$ cat config.mk
export PLATFORM = asap7
export DESIGN_NAME = pb_press_classifier
export DESIGN_NICKNAME = d
export VERILOG_FILES = /design/src/rtl/pb_press_classifier.sv
export SDC_FILE = /design/constraint.sdc
export NUM_CORES = 1
export LEC_CHECK = 0
export BUFFER_PORTS_ARGS = -buffer_cell BUFx2_ASAP7_75t_R
export CELL_PAD_IN_SITES_DETAIL_PLACEMENT = 0
export CELL_PAD_IN_SITES_GLOBAL_PLACEMENT = 1
export CORE_ASPECT_RATIO = 0.8
export CORE_MARGIN = 1
export CORE_UTILIZATION = 52
export CORNER = TC
export DETAILED_ROUTE_END_ITERATION = 16
export HOLD_SLACK_MARGIN = 2.0
export PLACE_DENSITY = 0.93
export REMOVE_ABC_BUFFERS = 1
export SETUP_SLACK_MARGIN = 50.0
export SYNTH_ARGS = -nofsm -noshare
export SYNTH_HDL_FRONTEND = slang
export SYNTH_SLANG_ARGS = --single-unit
export TNS_END_PERCENT = 5
$ cat constraint.sdc
# times in ps, capacitances in fF
create_clock -name clk -period 396 [get_ports clk]
set_clock_uncertainty 10 [all_clocks]
set_input_delay 39.6 -clock clk [delete_from_list [all_inputs] [get_ports clk]]
set_output_delay 39.6 -clock clk [all_outputs]
set_load 5 [all_outputs]
$ cat src/rtl/pb_press_classifier.sv
// Multi-channel push-button front end: synchronise, debounce and classify each
// button as a short or long press. Channels are independent; only any_long
// combines them into a one-shot reset request.
module pb_press_classifier #(
    parameter int unsigned N_CH         = 4,
    parameter bit          ACTIVE_LOW   = 1'b1,
    parameter int unsigned DEBOUNCE_CYC = 50000,
    parameter int unsigned LONG_CYC     = 200000000
) (
    input  logic            clk,
    input  logic            rst_n,
    input  logic [N_CH-1:0] pb_in,
    output logic [N_CH-1:0] pb_level,
    output logic [N_CH-1:0] pb_short,
    output logic [N_CH-1:0] pb_long,
    output logic [N_CH-1:0] pb_held,
    output logic            any_long
);

    localparam int unsigned DB_W   = $clog2(DEBOUNCE_CYC + 1);
    localparam int unsigned HOLD_W = $clog2(LONG_CYC + 1);

    localparam logic [DB_W-1:0]   DB_LAST   = DB_W'(DEBOUNCE_CYC - 1);
    localparam logic [HOLD_W-1:0] HOLD_LAST = HOLD_W'(LONG_CYC - 1);

    typedef enum logic [1:0] {
        ST_IDLE,
        ST_PRESS,
        ST_LONG
    } state_e;

    // Normalised pressed level: 1 means pressed for either pin polarity.
    logic [N_CH-1:0] pressed;
    logic [N_CH-1:0] long_fire;

    assign pressed = pb_in ^ {N_CH{ACTIVE_LOW}};

    for (genvar ch = 0; ch < N_CH; ch++) begin : g_ch
        logic              sync1_q;
        logic              sync2_q;
        logic [DB_W-1:0]   db_cnt_q;
        logic              level_q;
        state_e            state_q;
        logic [HOLD_W-1:0] hold_q;
        logic              short_q;
        logic              long_q;
        logic              held_q;

        // Two-flop synchroniser for the asynchronous pin.
        always_ff @(posedge clk or negedge rst_n) begin
            if (!rst_n) begin
                sync1_q <= 1'b0;
                sync2_q <= 1'b0;
            end else begin
                sync1_q <= pressed[ch];
                sync2_q <= sync1_q;
            end
        end

        // Accept a level change only after DEBOUNCE_CYC consecutive differing samples.
        always_ff @(posedge clk or negedge rst_n) begin
            if (!rst_n) begin
                db_cnt_q <= '0;
                level_q  <= 1'b0;
            end else if (sync2_q == level_q) begin
                db_cnt_q <= '0;
            end else if (db_cnt_q == DB_LAST) begin
                level_q  <= sync2_q;
                db_cnt_q <= '0;
            end else begin
                db_cnt_q <= db_cnt_q + 1'b1;
            end
        end

        // Same condition the FSM uses to raise pb_long, shared so any_long lines up with it.
        assign long_fire[ch] = (state_q == ST_PRESS) && level_q && (hold_q == HOLD_LAST);

        // Press classifier; release is checked first so it wins at the long boundary.
        always_ff @(posedge clk or negedge rst_n) begin
            if (!rst_n) begin
                state_q <= ST_IDLE;
                hold_q  <= '0;
                short_q <= 1'b0;
                long_q  <= 1'b0;
                held_q  <= 1'b0;
            end else begin
                short_q <= 1'b0;
                long_q  <= 1'b0;
                case (state_q)
                    ST_IDLE: begin
                        if (level_q) begin
                            state_q <= ST_PRESS;
                            hold_q  <= HOLD_W'(1);
                        end
                    end
                    ST_PRESS: begin
                        if (!level_q) begin
                            state_q <= ST_IDLE;
                            short_q <= 1'b1;
                        end else if (hold_q == HOLD_LAST) begin
                            state_q <= ST_LONG;
                            long_q  <= 1'b1;
                            held_q  <= 1'b1;
                        end else begin
                            hold_q <= hold_q + 1'b1;
                        end
                    end
                    ST_LONG: begin
                        if (!level_q) begin
                            state_q <= ST_IDLE;
                            held_q  <= 1'b0;
                        end
                    end
                    default: begin
                        state_q <= ST_IDLE;
                        held_q  <= 1'b0;
                    end
                endcase
            end
        end

        assign pb_level[ch] = level_q;
        assign pb_short[ch] = short_q;
        assign pb_long[ch]  = long_q;
        assign pb_held[ch]  = held_q;
    end

    // Registered OR of the per-channel long events.
    always_ff @(posedge clk or negedge rst_n) begin
        if (!rst_n) begin
            any_long <= 1'b0;
        end else begin
            any_long <= |long_fire;
        end
    end

endmodule

==> flow_metrics.tcl, run 1 <==
set metrics [dict create \
    required_ps 462 \
    drt_iter0_drc 342 \
    grtUsageTotal 0.0897 \
    end_kind "flop" \
    critPathSlowestCell "DFFASRHQNx1" \
    placed_cell_area_um2 177 \
    wl_per_cell_um 1.90 \
    drt.antenna.violating_nets 0 \
    m4_length_um 264 \
    yosysWarnings 1 \
    most-common-layout-cells "DFFASRHQNx1 (209), TIEHIx1 (209), INVx1 (116)" \
    dieArea_um2 390 \
    synth_area_um2 163 \
    critPathMaxFanout 6 \
    hp-class "in2reg" \
    drc_errors 0 \
    grt_pass1_vias 10400 \
    route.m3.wl_um 1420 \
    cts_root_buf "BUFx4" \
    cts_buffer_depth 3 \
    rows 58 \
    clock-sinks 209 \
    dieHeight_um 17.9 \
    setup.worst_path.start_class "flop" \
    cpLargestDelayFamily "simple AND/OR/NAND/NOR gates" \
    avgSynthCellArea_um2 0.145 \
    syn_inst 1128 \
    clk_pin_slew_ps 16 \
    grt-ovfl-total 0 \
    path_common_cell "OR5x1" \
    ir_drop_mv 2.49 \
    synthToLayoutAreaGrowth_pct 14.3 \
    crit_type "reg2reg" \
    totalWireLength_um 2920 \
    design_area_um2 187 \
    maxSlewViolCount 0 \
    antenna_cells 0 \
    port-buffer-count 22 \
    drt-m2-wl_um 1180 \
    synth-seq-cells 209 \
    rsz0062_at_grt "true" \
    cts_tree "built" \
    clock_latency_ps 99 \
    via_per_inst 7.51 \
    maxCapViolCount 0 \
    coreArea_um2 310 \
    drive_gt1_frac 0.207 \
    leakagePower_nw 140 \
    status "finished, final reports clean" \
    hold_viol 0 \
    first_pass_iters 3 \
    fin_cells 1537 \
    fin_crit_sh 0.907 \
    fin_crit_ps 359 \
    nets 1414 \
    arrival_ps 425 \
    num_vias 11500 \
    slowest_delay_ps 68 \
    power_density_nw_per_um2 4780 \
    hpwl_um 2020 \
    synth_cell_types 33 \
    seq_area_frac_synth 0.485 \
    cp_num_buf_inv 0 \
    max_freq_mhz 2790 \
    place_congestion 0.574 \
    finalSetupViolCount 0 \
    slew_headroom 0.334 \
    htreeDepth 1 \
    die_w_um 21.8 \
    cts_buffers 25 \
    placed_cells 1460 \
    io_pins 23 \
    ff2ff_setup_slack_ps 37 \
    grt_max_degree 67 \
    grt_pass1_wl_um 4850 \
    tightest_slew_ps 213 \
    worstPathCellList "OR2x2 -> OR5x1 -> OR4x1 -> OR5x1 -> OR5x1 -> AOI21x1" \
    start_util 0.528 \
]
[sequential cells by signal (all words and copies together), names as in the netlist]
| register | cells |
|---|---|
| any_long | 1 |
| g_ch.db_cnt_q | 64 |
| g_ch.held_q | 4 |
| g_ch.hold_q | 112 |
| g_ch.level_q | 4 |
| g_ch.long_q | 4 |
| g_ch.short_q | 4 |
| g_ch.state_q | 8 |
| g_ch.sync1_q | 4 |
| g_ch.sync2_q | 4 |
[cell usage after synthesis, drive strengths merged]
master | number | area (um2)
OA22 | 1 | 0.146
INV | 119 | 5.23
AO22 | 3 | 0.394
NAND2 | 72 | 6.30
OR2 | 32 | 2.80
OR3 | 84 | 7.35
XNOR2 | 5 | 0.816
OAI21 | 63 | 7.35
OA21 | 50 | 5.10
NOR2 | 36 | 3.15
AO32 | 5 | 0.583
AO31 | 1 | 0.233
TIEHI | 1 | 0.0437
AOI21 | 40 | 4.67
OAI22 | 10 | 1.46
OA211 | 3 | 0.350
AND5 | 7 | 0.816
DFFASRHQN | 209 | 79.2
AND2 | 36 | 3.15
BUF | 61 | 4.69
AND3 | 65 | 5.69
NOR3 | 8 | 1.28
NAND3 | 1 | 0.160
AND4 | 27 | 2.76
AOI22 | 4 | 0.583
AO21 | 66 | 5.77
OR5 | 29 | 3.38
OR4 | 76 | 7.76
XOR2 | 14 | 2.25
[area by class of cell]
class | instances | area, um2
flip-flops and latches | 209 | 79.2
fillers | 1540 | 123
tie cells | 209 | 9.14
clock inverters | 1 | 0.0729
clock buffers | 39 | 5.88
repair inverters | 1 | 0.0583
inverters | 119 | 5.28
multi-input cells | 738 | 74.6
repair buffers | 105 | 9.24
well taps | 116 | 3.38
[report_power, final]
group | total, mW | leakage, nW | switching (mW) | internal [mW]
registers | 0.355 | 29.8 | 0.00429 | 0.351
clock network | 0.491 | 7.87 | 0.213 | 0.278
logic | 0.0466 | 103 | 0.0342 | 0.0124
[final timing paths]
check,depth (start not counted),to,start
setup / recovery,6,g_ch[1].hold_q[25]$_DFFE_PN0P_,g_ch[1].hold_q[9]$_DFFE_PN0P_
hold / removal,7,g_ch[3].sync1_q$_DFF_PN0_,pb_in[3]
setup reg to reg,6,g_ch[1].hold_q[25]$_DFFE_PN0P_,g_ch[1].hold_q[9]$_DFFE_PN0P_
hold reg to reg,1,g_ch[1].sync2_q$_DFF_PN0_,g_ch[1].sync1_q$_DFF_PN0_
max in group asynchronous,6,g_ch[1].hold_q[14]$_DFFE_PN0P_,rst_n
min in group asynchronous,6,g_ch[3].db_cnt_q[13]$_DFF_PN0_,rst_n
[worst min-delay path, delay by kind of cell]
family | cells | cell delay (ps)
buf+inv | 7 | 98
[timing repair]
action,CTS,global route
hold endpoints to repair,49,1
pin swaps,4,5
cloned,0,1
resized for setup,8,4
setup endpoints to repair,79,84
setup buffers,4,7
hold buffers,24,1
[through the flow]
stage          setup slack [ps]  TNS (ps)  power, mW  hold WS, ps  utilization
6_report                   36.9         0      0.893         14.9        0.604
5_1_grt                    30.1         0      0.923         9.18        0.604
4_1_cts                    33.2         0      0.898         5.35        0.600
3_5_place_dp               22.5         0      0.406         37.0        0.573
3_3_place_gp               29.5         0      0.405         36.8        0.573
2_1_floorplan             -99.6     -1924      0.389         8.44            -
[kinds of logic (layout without fill, tap and decap cells)]
| group | after synthesis | after routing | share of synthesized area |
|---|---|---|---|
| compound gates | 246 | 246 | 0.163 |
| simple gates | 473 | 473 | 0.273 |
| other cells | 1 | 209 | 0.000268 |
| flops | 209 | 209 | 0.485 |
| xor+xnor | 19 | 19 | 0.0187 |
| buf+inv | 180 | 265 | 0.0607 |
[metal layers]
metal,vias to the layer above,track usage,share of wire
M2,6567,0.235,0.41
M4,58,0.0170,0.091
M7,-,0,0
M3,601,0.176,0.49
M6,0,0,0
M5,0,0.0136,0.018
M1,4314,-,-
Note: power is estimated with default switching activity, not from simulation.
==> run 2, diff against run 1 <==
Settings changed: ABC_AREA set to 1, PLACE_DENSITY 0.93 to 0.94.
==> run 2 against run 1 <==
  * Hold slack got worse by 14 ps
  * Highest routed layer unchanged
  * Synthesized area grew 34%
  * Setup slack improved by 6.0 ps
  * Critical path depth is 2 higher
==> flow_metrics.tcl, run 2 <==
set metrics [dict create \
    status "finished, final reports clean" \
    slew_headroom 0.525 \
    synth-seq-cells 209 \
    port-buffer-count 22 \
    yosysMostFrequentCell "INVx1" \
    wl_per_cell_um 1.84 \
    cts_tree "built" \
    netlist_top_cells_count "INVx1 (246), NOR2x1 (236), NAND2x1 (215), DFFASRHQNx1 (209), OAI21x1 (178)" \
    synth_comb_area_leader "simple AND/OR/NAND/NOR gates" \
    synthAdderAreaFrac 0 \
    dieHeight_um 20.3 \
    cts_root_buf "BUFx8" \
    grt_pass1_vias 13400 \
    fin_crit_ps 353 \
    synth_cell_types 34 \
    avgSynthCellArea_um2 0.130 \
    via_per_inst 7.05 \
    first_pass_iters 4 \
    required_ps 444 \
    hpwl_um 2700 \
    io_pins 23 \
    fin_crit_sh 0.892 \
    clk_pin_slew_ps 18 \
    ir_drop_mv 3.39 \
    clock_latency_ps 85 \
    grt_pass1_wl_um 6270 \
    htreeDepth 1 \
    synth_area_um2 218 \
    maxSlewViolCount 0 \
    leakagePower_nw 170 \
    ys.flop_type "DFFASRHQNx1" \
    most-common-layout-cells "INVx1 (246), NOR2x1 (236), NAND2x1 (215)" \
    synth-simple-area-share 0.377 \
    grtUsageTotal 0.0905 \
    nets 1908 \
    num_vias 14400 \
    power_density_nw_per_um2 3830 \
    cts_buffers 14 \
    design_area_um2 237 \
    largest_reg_flops 112 \
    p_total_mw 0.907 \
    synthToLayoutAreaGrowth_pct 8.46 \
    maxCapViolCount 0 \
    rows 67 \
    seq_area_frac_synth 0.363 \
    hp-class "in2async" \
    grt-ovfl-total 0 \
    drt.antenna.violating_nets 0 \
    largest-register "g_ch.hold_q" \
    clock-sinks 209 \
    critPathMaxFanout 23 \
    cts_buffer_depth 3 \
    drc_errors 0 \
    synth_compound_gate_area_share 0.154 \
    syn_inst 1679 \
    start_util 0.528 \
    finalSetupViolCount 0 \
    top_regs "g_ch.hold_q (112), g_ch.db_cnt_q (64), g_ch.state_q (8)" \
    totalWireLength_um 3760 \
    setup.worst_path.start_class "flop" \
    hold_viol 0 \
    grt_max_degree 82 \
    antenna_cells 0 \
    end_kind "flop" \
    timing.hold.ws_ps 0.576 \
    num-fill-cells 2130 \
    crit_type "reg2reg" \
    drive_gt1_frac 0.134 \
    synthArstFlopShare 1.00 \
    synth_top_cell_by_area "DFFASRHQNx1" \
    synthTopCellsByArea "DFFASRHQNx1 (36%), OAI21x1 (9.5%), NOR2x1 (9.5%), NAND2x1 (8.6%), NAND3x1 (7.3%)" \
    arrival_ps 401 \
    dieArea_um2 506 \
    coreArea_um2 413 \
    synth-xor-area-share 0.0250 \
    drt_iter0_drc 302 \
    max_freq_mhz 2830 \
    die_w_um 24.9 \
    place_congestion 0.578 \
    layout_commonest_cell "INVx1" \
    placed_cell_area_um2 229 \
    yosysWarnings 1 \
    rsz0062_at_grt "true" \
    tightest_slew_ps 152 \
    synth_top_cell_area_share 0.363 \
]
==> run 2: changes by cell type in the layout (fill, tap and decap cells not counted), moves of 28 or more <==
cell	previous run	this run
OR3x1	83	25
OR4x1	76	9
AND2x2	36	65
OAI21x1	63	178
INVx1	116	246
NAND2x1	71	215
NOR2x1	36	236
NAND3x1	0	99
OA21x2	50	22
OR5x1	29	0
==> run 2: path summary, 6_finish.rpt <==
path	startpoint	to	slack (ps)	depth (start not counted)
worst min register to register	g_ch[3].sync1_q$_DFF_PN0_	g_ch[3].sync2_q$_DFF_PN0_	37	1
max in group asynchronous	rst_n	g_ch[3].state_q[1]$_DFFE_PN0P_	317	4
worst max register to register	g_ch[1].hold_q[16]$_DFFE_PN0P_	g_ch[1].hold_q[19]$_DFFE_PN0P_	43	8
min in group clk	pb_in[2]	g_ch[2].sync1_q$_DFF_PN0_	13	6
worst min-delay path	rst_n	g_ch[1].db_cnt_q[12]$_DFF_PN0_	0.6	4
worst max-delay path	g_ch[1].hold_q[16]$_DFFE_PN0P_	g_ch[1].hold_q[19]$_DFFE_PN0P_	43	8
==> run 2: routing by layer <==
metal / routed length (um) / vias up / track usage
M7: 0 / - / 0
M5: 49 / 0 / 0.00902
M3: 1880 / 684 / 0.188
M1: - / 5554 / -
M4: 315 / 43 / 0.0115
M2: 1510 / 8127 / 0.231
M6: 0 / 0 / 0
==> run 2: logic make-up after synthesis <==
family	count (synthesis)
flops	209
simple gates	809
other cells	1
compound gates	303
xor+xnor	34
buf+inv	323
==> run 2: area by class of cell <==
class | instances | area, um2 | share of cell area
Multi-Input combinational cell | 1146 | 121 | 0.513
Sequential cell | 209 | 79.2 | 0.335
Inverter | 251 | 11.1 | 0.0469
Tie cell | 209 | 9.14 | 0.0386
Timing Repair Buffer | 71 | 6.20 | 0.0262
Clock buffer | 20 | 5.10 | 0.0216
Tap cell | 134 | 3.91 | 0.0165
Clock inverter | 4 | 0.612 | 0.00259
==> run 2: metrics by stage <==
step                      TNS [ps]  worst slack [ps]  instances  utilization
after floorplan              -3685             -74.8       1815            -
after global placement           0              31.6       1996        0.554
after detailed placement         0              25.4       1996        0.554
after CTS                        0              43.3       2040        0.572
after global routing             0              34.4       2044        0.573
final                            0              42.9       2044        0.573
==> run 2: critical path, stage by stage (launching register included) <==
cell	delay, ps
DFFASRHQNx1	77
NOR2x1	37
NAND2x1	29
NOR3x1	27
INVx1	16
OAI21x1	18
NAND2x2	34
INVx4	40
OAI21x1	26
==> run 2: what timing repair did <==
action / 4_1_cts / 5_1_grt
hold buffers: 19 / 0
endpoints found under the setup margin: 21 / 74
setup buffers: 1 / 4
hold endpoints to repair: 69 / 0
pin swaps: 1 / 1
==> run 2: where the power goes <==
group,leakage (nW),switching [mW],total (mW),internal [mW]
logic,132,0.0359,0.0460,0.0100
registers,29.8,0.00296,0.353,0.350
clock network,8.41,0.233,0.508,0.275
==> run 3, diff against run 2 <==
Settings changed: ABC_CLOCK_PERIOD_IN_PS set to 396, PLACE_DENSITY 0.94 to unset, PLACE_DENSITY_LB_ADDON set to 0.1.
==> run 3 against run 2 <==
  * Register-to-register slack improved by 8 ps
  * Global-route usage is 0.26 points higher
  * Wire length increased by 1.4%
  * First-iteration DRC count decreased by 19%
==> flow_metrics.tcl, run 3 (synthesis gave the netlist of run 2 again) <==
set metrics [dict create \
    die_w_um 24.9 \
    wl_per_cell_um 1.85 \
    startpoint "g_ch[0].hold_q[16]$_DFFE_PN0P_" \
    max_freq_mhz 2900 \
    timing.hold.ws_ps 9.99 \
    use_m4 0.0139 \
    largest_reg_flops 112 \
    end_kind "flop" \
    ir_drop_mv 2.53 \
    totalWireLength_um 3810 \
    top_usage_layer "M2" \
    rows 67 \
    required_ps 444 \
    gr-usage-m2 0.253 \
    cts_tree "built" \
    synthToLayoutAreaGrowth_pct 8.88 \
    slew_headroom 0.432 \
    clk_pin_slew_ps 16 \
    start_util 0.528 \
    critPathSlowestCell "DFFASRHQNx1" \
    r2r-start "g_ch[0].hold_q[16]$_DFFE_PN0P_" \
    io_pins 23 \
    cpLargestDelayFamily "simple AND/OR/NAND/NOR gates" \
    coreArea_um2 413 \
    grt_max_degree 87 \
    place_congestion 0.566 \
    clock-sinks 209 \
    leakagePower_nw 172 \
    maxSlewViolCount 0 \
    critPathMaxFanout 10 \
    largest-register "g_ch.hold_q" \
    via_per_inst 6.93 \
    status "finished, final reports clean" \
    maxCapViolCount 0 \
    setup_ws_ps 50.8 \
    cp_num_buf_inv 0 \
    layout_commonest_cell "INVx1" \
    placed_cells 1999 \
    power_density_nw_per_um2 3860 \
    crit_type "reg2reg" \
    route.m3.wl_um 1770 \
    tns_ps 0 \
    dieHeight_um 20.3 \
    drc_errors 0 \
    grt_pass1_wl_um 6360 \
    finalSetupViolCount 0 \
    hpwl_um 2760 \
    drt.antenna.violating_nets 0 \
    grt_pass1_vias 13200 \
    slowest_delay_ps 77 \
    grt-ovfl-total 0 \
    arrival_ps 394 \
    design_area_um2 238 \
    cts_buffers 14 \
    path_common_cell "NOR2x1" \
    worstPathCellList "NOR2x1 -> NAND2x1 -> NOR2x1 -> NAND2x2 -> NOR2x2 -> AO21x1 -> OAI21x1" \
    cts_buffer_depth 3 \
    cts_root_buf "BUFx8" \
    dieArea_um2 506 \
    most-common-layout-cells "INVx1 (246), NOR2x1 (236), NAND2x1 (215)" \
    place_ws_ps 33.7 \
    drive_gt1_frac 0.138 \
    nets 1919 \
    setup.worst_path.start_class "flop" \
    drt-m2-wl_um 1730 \
    top_regs "g_ch.hold_q (112), g_ch.db_cnt_q (64), g_ch.state_q (8)" \
    rsz0062_at_grt "true" \
    grt_util_m3 0.178 \
    fin_crit_sh 0.872 \
    port-buffer-count 22 \
    fin_crit_ps 345 \
    tightest_slew_ps 182 \
    clock_latency_ps 83 \
    hp-class "in2async" \
    p_total_mw 0.916 \
    hold_viol 0 \
    num_vias 14200 \
    htreeDepth 1 \
    first_pass_iters 4 \
    fin_cells 2054 \
    antenna_cells 0 \
    drt_iter0_drc 246 \
    placed_cell_area_um2 229 \
    utilization 0.575 \
    grtUsageTotal 0.0932 \
    m4_length_um 244 \
]
-- run 3: timing repair --
item / 4_1_cts / 5_1_grt
hold buffers: 20 / 0
cloned: 0 / 0
pin swaps: 1 / 1
setup buffers: 3 / 9
hold endpoints to repair: 90 / 0
endpoints found under the setup margin: 10 / 74
-- run 3: worst reg2reg max path, delay by kind of cell, from the launching register on --
kind            cells  stage delay (ps)
compound gates      2               94
simple gates        5              141
flops               1               77
-- run 3: worst paths after layout --
kind | end | slack (ps) | cells after the start
max in group asynchronous | g_ch[0].hold_q[3]$_DFFE_PN0P_ | 287 | 5
min in group clk | g_ch[2].sync1_q$_DFF_PN0_ | 13 | 6
setup reg to reg | g_ch[0].hold_q[6]$_DFFE_PN0P_ | 51 | 7
setup / recovery | g_ch[0].hold_q[6]$_DFFE_PN0P_ | 51 | 7
hold / removal | g_ch[1].hold_q[16]$_DFFE_PN0P_ | 10 | 5
hold reg to reg | g_ch[2].sync2_q$_DFF_PN0_ | 34 | 1
-- run 3: layout make-up --
cell class,count,area (um2)
Clock inverter,3,0.394
Fill cell,2249,176
Sequential cell,209,79.2
Tap cell,134,3.91
Inverter,251,11.1
Tie cell,209,9.14
Multi-Input combinational cell,1146,121
Clock buffer,20,5.23
Timing Repair Buffer,82,7.20
-- run 3: routing by layer --
layer | share of wire | vias up
M4 | 0.064 | 50
M2 | 0.45 | 8092
M7 | 0 | -
M6 | 0 | 0
M1 | - | 5575
M5 | 0.015 | 0
M3 | 0.47 | 513
-- run 3: power breakdown --
group / switching, mW / internal (mW) / leakage, nW
Sequential: 0.00289 / 0.350 / 29.8
Combinational: 0.0362 / 0.0105 / 134
Clock: 0.234 / 0.283 / 8.62
Total: 0.273 / 0.643 / 172
